==> config.mk <==
export PLATFORM = ihp-sg13g2
export DESIGN_NAME = xram_port_scheduler
export DESIGN_NICKNAME = d
export VERILOG_FILES = /design/src/rtl/xram_port_scheduler.sv
export SDC_FILE = /design/constraint.sdc
export NUM_CORES = 1
export LEC_CHECK = 0
export ABC_AREA = 1
export ABC_CLOCK_PERIOD_IN_PS = 1900
export BUFFER_PORTS_ARGS = -buffer_cell sg13g2_buf_2
export CORE_MARGIN = 20
export CORE_UTILIZATION = 48
export DETAILED_ROUTE_END_ITERATION = 6
export PLACE_DENSITY = 0.81
export SLEW_MARGIN = 40
export SYNTH_ARGS = -nofsm -noshare
export SYNTH_HDL_FRONTEND = slang
export SYNTH_SLANG_ARGS = --single-unit
==> constraint.sdc <==
create_clock -name clock -period 1.9 [get_ports clock]
set_clock_uncertainty 0.15 [all_clocks]
set_input_delay 0.095 -clock clock [delete_from_list [all_inputs] [get_ports clock]]
set_output_delay 0.095 -clock clock [all_outputs]
set_load 0.1 [all_outputs]
==> src/rtl/xram_port_scheduler.sv <==
// Two-port request scheduler for a true dual-port RAM: serializes same-address
// write collisions, registers the RAM port signals and tags read returns.
module xram_port_scheduler #(
    parameter int unsigned ADDRESS_WIDTH = 10,
    parameter int unsigned DATA_WIDTH    = 32,
    parameter int unsigned READ_LATENCY  = 1,
    parameter int unsigned COUNT_WIDTH   = 16
) (
    input  logic                     clock,
    input  logic                     reset_n,
    input  logic                     req_valid_a,
    input  logic                     req_valid_b,
    output logic                     req_ready_a,
    output logic                     req_ready_b,
    input  logic                     req_write_a,
    input  logic                     req_write_b,
    input  logic [ADDRESS_WIDTH-1:0] req_address_a,
    input  logic [ADDRESS_WIDTH-1:0] req_address_b,
    input  logic [DATA_WIDTH-1:0]    req_data_a,
    input  logic [DATA_WIDTH-1:0]    req_data_b,
    output logic [ADDRESS_WIDTH-1:0] address_a,
    output logic [ADDRESS_WIDTH-1:0] address_b,
    output logic [DATA_WIDTH-1:0]    data_a,
    output logic [DATA_WIDTH-1:0]    data_b,
    output logic                     write_enable_a,
    output logic                     write_enable_b,
    output logic                     read_enable_a,
    output logic                     read_enable_b,
    input  logic [DATA_WIDTH-1:0]    q_a,
    input  logic [DATA_WIDTH-1:0]    q_b,
    output logic [DATA_WIDTH-1:0]    rdata_a,
    output logic [DATA_WIDTH-1:0]    rdata_b,
    output logic                     rvalid_a,
    output logic                     rvalid_b,
    output logic [COUNT_WIDTH-1:0]   collision_count
);

    typedef enum logic {
        PRIO_A = 1'b0,
        PRIO_B = 1'b1
    } prio_e;

    prio_e                    prio_q, prio_d;
    logic                     collision;
    logic                     accept_a, accept_b;

    logic [ADDRESS_WIDTH-1:0] address_a_q, address_a_d, address_b_q, address_b_d;
    logic [DATA_WIDTH-1:0]    data_a_q, data_a_d, data_b_q, data_b_d;
    logic                     we_a_q, we_a_d, we_b_q, we_b_d;
    logic                     re_a_q, re_a_d, re_b_q, re_b_d;
    logic [READ_LATENCY-1:0]  pipe_a_q, pipe_a_d, pipe_b_q, pipe_b_d;
    logic [READ_LATENCY:0]    chain_a, chain_b;
    logic [DATA_WIDTH-1:0]    hold_a_q, hold_a_d, hold_b_q, hold_b_d;
    logic [COUNT_WIDTH-1:0]   count_q, count_d;

    always_comb begin
        collision   = req_valid_a & req_valid_b & (req_address_a == req_address_b)
                      & (req_write_a | req_write_b);
        req_ready_a = ~collision | (prio_q == PRIO_A);
        req_ready_b = ~collision | (prio_q == PRIO_B);
        accept_a    = req_valid_a & req_ready_a;
        accept_b    = req_valid_b & req_ready_b;

        // The loser of a collision owns priority for the next collision.
        prio_d = prio_q;
        if (collision) begin
            prio_d = (prio_q == PRIO_A) ? PRIO_B : PRIO_A;
        end

        address_a_d = accept_a ? req_address_a : address_a_q;
        data_a_d    = accept_a ? req_data_a    : data_a_q;
        we_a_d      = accept_a &  req_write_a;
        re_a_d      = accept_a & ~req_write_a;
        address_b_d = accept_b ? req_address_b : address_b_q;
        data_b_d    = accept_b ? req_data_b    : data_b_q;
        we_b_d      = accept_b &  req_write_b;
        re_b_d      = accept_b & ~req_write_b;

        // Concatenate so the shift works for any depth, including 1.
        chain_a  = {pipe_a_q, re_a_q};
        chain_b  = {pipe_b_q, re_b_q};
        pipe_a_d = chain_a[READ_LATENCY-1:0];
        pipe_b_d = chain_b[READ_LATENCY-1:0];

        hold_a_d = rvalid_a ? q_a : hold_a_q;
        hold_b_d = rvalid_b ? q_b : hold_b_q;

        count_d = count_q;
        if (collision && (count_q != '1)) begin
            count_d = count_q + 1'b1;
        end
    end

    always_ff @(posedge clock or negedge reset_n) begin
        if (!reset_n) begin
            prio_q      <= PRIO_A;
            address_a_q <= '0;
            address_b_q <= '0;
            data_a_q    <= '0;
            data_b_q    <= '0;
            we_a_q      <= 1'b0;
            we_b_q      <= 1'b0;
            re_a_q      <= 1'b0;
            re_b_q      <= 1'b0;
            pipe_a_q    <= '0;
            pipe_b_q    <= '0;
            hold_a_q    <= '0;
            hold_b_q    <= '0;
            count_q     <= '0;
        end else begin
            prio_q      <= prio_d;
            address_a_q <= address_a_d;
            address_b_q <= address_b_d;
            data_a_q    <= data_a_d;
            data_b_q    <= data_b_d;
            we_a_q      <= we_a_d;
            we_b_q      <= we_b_d;
            re_a_q      <= re_a_d;
            re_b_q      <= re_b_d;
            pipe_a_q    <= pipe_a_d;
            pipe_b_q    <= pipe_b_d;
            hold_a_q    <= hold_a_d;
            hold_b_q    <= hold_b_d;
            count_q     <= count_d;
        end
    end

    assign address_a       = address_a_q;
    assign address_b       = address_b_q;
    assign data_a          = data_a_q;
    assign data_b          = data_b_q;
    assign write_enable_a  = we_a_q;
    assign write_enable_b  = we_b_q;
    assign read_enable_a   = re_a_q;
    assign read_enable_b   = re_b_q;
    assign rvalid_a        = pipe_a_q[READ_LATENCY-1];
    assign rvalid_b        = pipe_b_q[READ_LATENCY-1];
    // RAM output passes straight through while valid; otherwise the last return is held.
    assign rdata_a         = rvalid_a ? q_a : hold_a_q;
    assign rdata_b         = rvalid_b ? q_b : hold_b_q;
    assign collision_count = count_q;

endmodule

==> reports/summary.txt, run 1 <==
multiplexer share of the synthesized area = 20.3%
largest net degree at the start of global routing = 17
DRT iter0 DRCs = 416
post-synthesis xor/xnor area fraction = 1.17%
Initial Utilization = 49.9%
Min-Delay Path Class = reg -> reg
CP cell instances = nand3_1 > nor3_2 > nand4_1 > nor3_2 > nand3_1 > nor2b_2 > nand3_1 > buf_4 > buf_1 > nand3_1 > nand2_1
Clock Latency Late Sink = 0.37 ns
slew margin rel. = 89.8%
Synth top cells by count = dfrbpq_1 (171), mux2_1 (138), nand2_1 (51)
# diodes = 0
drt wl/cell = 37.2 µm
hpwl dp = 25.6 mm
fin crit share = 96.0%
Tot Pwr = 0.0115 W
largest stage delay on the critical path = 0.22 ns
Sink Count = 171
type of origin of the critical path = flop
post-route ant nets = 0
post-synthesis simple-gate area fraction = 6.59%
P_leak = 544 nW
min Tclk post-route = 1.82 ns
worst path bufs/invs = 2
Remaining DRCs = 0
area grow syn2layout = 60.7%
port bufs = 325
post-synthesis sequential area ratio = 67.8%
Ys Warns = 1
CTS clk-pin slew, worst paths = 0.03 ns
final net count = 1221
area leader, netlist = dfrbpq_1
num tapcells = 0
violated checks = max-fanout violations
Root Buffer = buf_8
cells after synthesis = 486
power per cell area = 581 nW/µm²
Total GRT Usage = 12.9%
clock tree from TritonCTS = done
CP Capture Type = flop
synthesized area per cell = 25.4 µm²
Placer Congestion = 0.602
Synth cell types = 23
initial antenna violation count = 0
H-tree depth = 5
peak supply drop = 6190 µV
FILL cells = 774
max-fanout violation count = 1
number of global-route vias before repair = 6490
final setup fails = 0
worst-path fanout max = 6
share of cells above drive strength 1 = 37.0%
WL final = 40.1 mm
Max Buffers Root-to-Sink = 3
via count = 6413
top post-synthesis cells by area = dfrbpq_1 (68%), mux2_1 (20%), nand2_1 (3.0%), nand3_1 (1.2%), inv_1 (1.1%)
vias per std cell = 5.96
status = finished, violations left
full die area = 40200 µm²
ys flop type = dfrbpq_1
Reg2Reg Setup Slack = 0.08 ns
WS Path Type = reg -> reg
CTS Buf Count = 49
max-cap violations = 0
GRT overflow = 0
Placement Rows = 41
fin. max-slew vios = 0
I/O Pins = 326
Mapped Area = 12400 µm²
DR pass1 iterations = 5
#FFs+latches synth = 171
Die Ht = 200 µm
Top delay family on crit path = simple AND/OR/NAND/NOR gates
slowest CP cell = dfrbpq_2
syn nets = 640
Peak Freq = 548 MHz
TNS Setup = 0 ns
die width = 200 µm
compound-gate portion of the synthesized area = 1.57%
CP required = 1.99 ns
Synth top area share = 67.8%
Worst Tran Pin Value = 0.255 ns
CP most frequent cell = nand3_1
post-place instance area = 15700 µm²
Fin. Hold Viols = 0
largest family of logic cells by synthesized area = multiplexers
core region area = 24800 µm²
Critical Path AT = 1.92 ns
first-pass GRT wire length = 55.9 mm
cell area after layout = 19900 µm²
top-count cell post-synth = dfrbpq_1
-- sequential cells by signal (all words and copies together) (netlist names), 10 cells and up --
| register | flops |
|---|---|
| hold_b_q | 32 |
| collision_count | 16 |
| data_b | 32 |
| data_a | 32 |
| address_b | 10 |
| address_a | 10 |
| hold_a_q | 32 |
-- logic make-up (layout without fill, tap and decap cells) --
family / after synthesis / count (layout)
xor gates and xnor gates: 10 / 10
muxes: 138 / 138
and+or+nand+nor: 98 / 98
buffers and inverters: 48 / 638
DFF: 171 / 171
AOI/OAI and AO/OA: 21 / 21
-- metal layers --
| metal | GRT usage (%) | routed length [µm] | up-vias |
|---|---|---|---|
| Metal5 | 0 | 24 | - |
| Metal3 | 18.4 | 16700 | 248 |
| Metal1 | - | - | 2970 |
| Metal2 | 34.4 | 21600 | 3191 |
| Metal4 | 0.523 | 1710 | 4 |
-- timing repair --
item / in CTS / in global routing
resized for setup: 0 / 3
endpoints found under the setup margin: 10 / 35
hold buffers: 156 / 0
setup buffers: 1 / 4
endpoints found under the hold margin: 158 / 0
pin swaps: 1 / 3
-- cells in the final DEF (no fill, tap or decap), drive strengths merged --
cell and instances:
and4 1, nor4 1, buf 445, and3 1, a22oi 2, nor2b 8, o21ai 13, nor3 7
xor2 2, nand3 17, nor2 9, a21oi 6, nand2 52, mux2 138, inv 37, nand4 2
xnor2 8, dlygate4sd3 156, dfrbpq 171
-- report_power, final --
group	switching [W]	internal (W)	total, W
clock network	0.00124	0.00252	0.00375
logic	0.00175	0.000684	0.00243
registers	0.000118	0.00524	0.00536
total	0.00310	0.00844	0.0115
-- per-stage QoR --
step                      util (%)  hold WS [ns]  instances  setup slack, ns
after floorplan                  -      0.000853        486          -0.0268
after CTS                     80.0        0.0633       1072           0.0287
after global placement        63.3        0.0456        855            0.132
final                         80.1        0.0595       1076           0.0765
after detailed placement      63.3        0.0556        855          -0.0340
after global routing          80.1        0.0692       1076          -0.0305
-- path summary, 6_finish.rpt --
| kind | startpoint | end | cells after the start |
|---|---|---|---|
| max | collision_count[0]$_DFFE_PN0P_ | collision_count[2]$_DFFE_PN0P_ | 11 |
| min | read_enable_a$_DFF_PN0_ | rvalid_a$_DFF_PN0_ | 0 |
| max reg2reg | collision_count[0]$_DFFE_PN0P_ | collision_count[2]$_DFFE_PN0P_ | 11 |
| min reg2reg | read_enable_a$_DFF_PN0_ | rvalid_a$_DFF_PN0_ | 0 |
| max in group asynchronous | reset_n | hold_a_q[7]$_DFF_PN0_ | 5 |
| min in group asynchronous | reset_n | data_a[2]$_DFFE_PN0P_ | 2 |
-- area by class of cell --
class,instances,area (µm²),share of cell area [%]
Clock buffer,49,1500,7.58
Clock inverter,11,59.9,0.302
Multi-Input combinational cell,267,3670,18.5
Timing Repair Buffer,552,6090,30.7
Sequential cell,171,8390,42.2
Inverter,26,143,0.722
-- worst reg2reg max path: stages (launching register included) --
cell      delay, ns
dfrbpq_2       0.22
nand3_1        0.13
nor3_2         0.10
nand4_1        0.20
nor3_2         0.15
nand3_1        0.14
nor2b_2        0.12
nand3_1        0.11
buf_4          0.11
buf_1          0.12
nand3_1        0.06
nand2_1        0.08
(Power assumes the default switching activity.)
==> inputs of run 2 (changes only) <==
- ABC_CLOCK_PERIOD_IN_PS: 1900 -> 2300
- CAP_MARGIN: default -> 20
- CORE_UTILIZATION: 48 -> 52
- PLACE_DENSITY: 0.81 -> 0.87
- clock period: 1.9 -> 2.3 ns (I/O delays scaled with it)
==> reports/summary.txt, run 2 (synthesized netlist as in run 1, its figures left out) <==
clock tree from TritonCTS = done
Fin. Hold Viols = 0
Total GRT Usage = 13.7%
via count = 6386
port bufs = 325
Placement Rows = 40
WS Path Type = in -> reg
type of origin of the critical path = primary input
drt wl/cell = 37.4 µm
WL final = 39.9 mm
cell area after layout = 19700 µm²
core region area = 23200 µm²
Remaining DRCs = 0
# diodes = 0
Clock Latency Late Sink = 0.37 ns
peak supply drop = 8630 µV
FILL cells = 622
power per cell area = 483 nW/µm²
violated checks = max-fanout violations
max-cap violations = 0
worst reg-to-reg path cell count = 11
num tapcells = 0
H-tree depth = 5
post-place instance area = 15600 µm²
I/O Pins = 326
DRT iter0 DRCs = 449
Max Buffers Root-to-Sink = 3
slew margin rel. = 88.9%
vias per std cell = 5.99
P_leak = 458 nW
Worst Tran Pin Value = 0.279 ns
hpwl dp = 25.3 mm
TNS Setup = 0 ns
commonest cells after routing, fill and taps aside = buf_2 (331), dfrbpq_1 (171), dlygate4sd3_1 (157), mux2_1 (138), buf_1 (53)
fin crit share = 96.1%
RSZ-0062 raised after global routing = false
Root Buffer = buf_8
final net count = 1211
Placer Congestion = 0.624
Initial Utilization = 53.2%
die width = 194 µm
CP Capture Type = flop
Sink Count = 171
number of global-route vias before repair = 6458
final setup fails = 0
first-pass GRT wire length = 55.5 mm
worst-path fanout max = 8
Layout Utilization = 84.9%
Die Ht = 194 µm
Min-Delay Path Class = reg -> reg
status = finished, violations left
full die area = 37700 µm²
largest net degree at the start of global routing = 17
Final WS setup = 0.0904 ns
max-fanout violation count = 1
GRT overflow = 0
CTS clk-pin slew, worst paths = 0.03 ns
Peak Freq = 453 MHz
CP required = 2.40 ns
CTS Buf Count = 49
Hold Path Cell Cnt = 0
DP Worst Slack = 0.188 ns
initial antenna violation count = 0
Critical Path AT = 2.31 ns
min Tclk post-route = 2.21 ns
fin. max-slew vios = 0
DR pass1 iterations = 4
post-route ant nets = 0
commonest non-fill, non-tap cell in the layout = buf_2
share of cells above drive strength 1 = 36.3%
area grow syn2layout = 59.6%
-- run 2: power by group --
part	internal, W	switching, W	total, W
Sequential	0.00433	0.000100	0.00443
Clock	0.00208	0.00102	0.00310
Combinational	0.000564	0.00144	0.00201
Total	0.00697	0.00257	0.00954
-- run 2: metal layers --
metal	global-route usage (%)	wire length, µm	part of all wire (%)
Metal5	0	0	0
Metal4	0.886	2090	5.2
Metal3	19.8	16800	42
Metal2	36.0	21000	53
-- run 2: final cells by class --
class / count / area [µm²] / area share (%)
clock inverters: 11 / 59.9 / 0.304
clock buffers: 49 / 1500 / 7.63
repair buffers: 542 / 5970 / 30.3
flip-flops and latches: 171 / 8380 / 42.5
multi-input cells: 267 / 3670 / 18.6
inverters: 26 / 142 / 0.718
-- run 2: repair_timing --
item | 4_1_cts | 5_1_grt
setup buffers | 0 | 0
setup endpoints to repair | 0 | 15
endpoints found under the hold margin | 155 | 1
hold buffers | 156 | 1
resized for setup | 0 | 4
-- run 2: path summary, 6_finish.rpt --
kind                            slack, ns                           start                        endpoint
worst min register to register       0.07         read_enable_b$_DFF_PN0_              rvalid_b$_DFF_PN0_
max in group asynchronous            0.97                         reset_n          hold_a_q[19]$_DFF_PN0_
min in group asynchronous            0.24                         reset_n          hold_b_q[13]$_DFF_PN0_
worst max register to register       0.28  collision_count[0]$_DFFE_PN0P_  collision_count[9]$_DFFE_PN0P_
worst min-delay path                 0.07         read_enable_b$_DFF_PN0_              rvalid_b$_DFF_PN0_
worst max-delay path                 0.09                     req_valid_b          data_a[12]$_DFFE_PN0P_
-- run 2: stage by stage --
stage               power, W  hold slack (ns)  std cells
floorplan            0.00575           0.0209        486
global placement     0.00619           0.0518        849
detailed placement   0.00622           0.0522        849
CTS                  0.00944          0.00263       1065
global route         0.00974           0.0677       1066
finish               0.00954           0.0655       1066
-- run 2: critical path, stage by stage --
cell and delay [ns]:
dlygate4sd3_1 0.35, buf_2 0.09, nand2_1 0.05, dlygate4sd3_1 0.38, a21oi_1 0.08, and4_1 0.14
nand3_1 0.14, inv_1 0.13, nand2_1 0.12, nand2_2 0.13, buf_8 0.12, buf_1 0.22
mux2_1 0.24
==> inputs of run 3 (changes only) <==
- BUFFER_PORTS_ARGS: -buffer_cell sg13g2_buf_2 -> default
- CORE_MARGIN: 20 -> 22
- CORE_UTILIZATION: 52 -> 60
- DONT_BUFFER_PORTS: default -> 1
- PLACE_DENSITY: 0.87 -> 0.81
==> reports/summary.txt, run 3 (synthesized netlist as in run 1, its figures left out) <==
status = finished, violations left
violated checks = negative hold slack, max-fanout violations
# diodes = 0
largest net degree at the start of global routing = 172
Critical Path AT = 2.22 ns
clock tree from TritonCTS = done
fin crit share = 92.9%
DP Worst Slack = 0.241 ns
Reg2Reg Setup Slack = 0.26 ns
area grow syn2layout = 36.4%
hold_ws = -0.286 ns
max-cap violations = 0
final setup fails = 0
I/O Pins = 326
post-route ant nets = 0
num tapcells = 0
first-pass GRT wire length = 48.1 mm
peak supply drop = 6230 µV
Root Buffer = buf_8
CTS Buf Count = 49
hpwl dp = 21.8 mm
Total GRT Usage = 12.6%
DR pass1 iterations = 5
RSZ-0062 raised after global routing = false
max-fanout violation count = 1
final net count = 913
Remaining DRCs = 0
via count = 5288
core region area = 20000 µm²
GRT overflow = 0
worst-path fanout max = 8
Initial Utilization = 61.8%
Max Buffers Root-to-Sink = 3
vias per std cell = 6.89
share of cells above drive strength 1 = 9.64%
Die Ht = 187 µm
Layout Cells excl Fill = 768
Placed Cells = 563
drt wl/cell = 46.8 µm
Clock Latency Late Sink = 0.37 ns
port bufs = 0
commonest cells after routing, fill and taps aside = dfrbpq_1 (171), dlygate4sd3_1 (143), mux2_1 (138), buf_1 (80), nand2_1 (51)
slew margin rel. = 79.0%
Worst Tran Pin Value = 0.525 ns
Final WS setup = 0.162 ns
Placement Rows = 37
Min-Delay Path Class = in -> async
WL final = 36.0 mm
H-tree depth = 5
initial antenna violation count = 1
die width = 187 µm
power per cell area = 549 nW/µm²
FILL cells = 519
WS Path Type = in -> reg
min Tclk post-route = 2.14 ns
CP required = 2.38 ns
DRT iter0 DRCs = 448
number of global-route vias before repair = 5167
P_leak = 392 nW
TNS Setup = 0 ns
type of origin of the critical path = primary input
Sink Count = 171
Fin. Hold Viols = 171
CP Capture Type = flop
fin. max-slew vios = 0
Placer Congestion = 0.655
Peak Freq = 468 MHz
full die area = 35200 µm²
CTS clk-pin slew, worst paths = 0.03 ns
commonest non-fill, non-tap cell in the layout = dfrbpq_1
run 3: cell count changes in the layout (fill, tap and decap cells not counted):
cell           before  now
buf_2             331   20
buf_1              53   80
dlygate4sd3_1     157  143
nand2_1            49   51
nand2_2             3    1
buf_4               0    1
buf_8              34   33
run 3: cell type report:
class | instances | area (µm²) | area share, %
clock buffers | 49 | 1500 | 8.93
clock inverters | 11 | 59.9 | 0.355
inverters | 26 | 142 | 0.840
multi-input cells | 267 | 3660 | 21.7
flip-flops and latches | 171 | 8380 | 49.7
repair buffers | 244 | 3110 | 18.5
run 3: per-layer routing:
metal / routed length [µm] / GRT usage [%]
Metal2: 18900 / 32.9
Metal3: 15400 / 18.9
Metal4: 1660 / 0.403
Metal5: 11 / 0
run 3: timing repair:
action | CTS | global route
hold buffers | 125 | 18
endpoints found under the setup margin | 0 | 8
resized for setup | 0 | 0
setup buffers | 0 | 2
hold endpoints to repair | 309 | 187
run 3: where the power goes:
group	total [W]	switching, W	internal [W]
clock network	0.00311	0.00103	0.00208
registers	0.00496	0.000633	0.00433
logic	0.00117	0.000808	0.000366
run 3: final timing paths:
check                                                from                              to  depth (start not counted)
max                                      req_address_b[6]          data_b[10]$_DFFE_PN0P_                         13
min reg2reg                            prio_q$_DFFE_PN0P_              prio_q$_DFFE_PN0P_                          1
min                                               reset_n           data_a[6]$_DFFE_PN0P_                          0
min in group clock                            req_valid_b        address_b[9]$_DFFE_PN0P_                          3
max in group asynchronous                         reset_n          hold_a_q[16]$_DFF_PN0_                          0
max reg2reg                collision_count[2]$_DFFE_PN0P_  collision_count[6]$_DFFE_PN0P_                         12
run 3: critical path: stages:
cell,delay (ns)
dlygate4sd3_1,0.39
inv_1,0.07
nor2_1,0.05
a21oi_1,0.08
nand2_1,0.07
nor4_1,0.17
nand3_1,0.17
inv_1,0.11
nand2_1,0.09
nand2_1,0.10
buf_1,0.21
buf_1,0.30
mux2_1,0.27
run 3: stage by stage:
stage / total power [W] / utilization (%) / cell area [µm²]
after floorplan: 0.00575 / - / 12400
after global placement: 0.00592 / 64.6 / 12900
after detailed placement: 0.00594 / 64.6 / 12900
after CTS: 0.00913 / 82.7 / 16500
after global routing: 0.00942 / 84.2 / 16900
final: 0.00925 / 84.2 / 16900
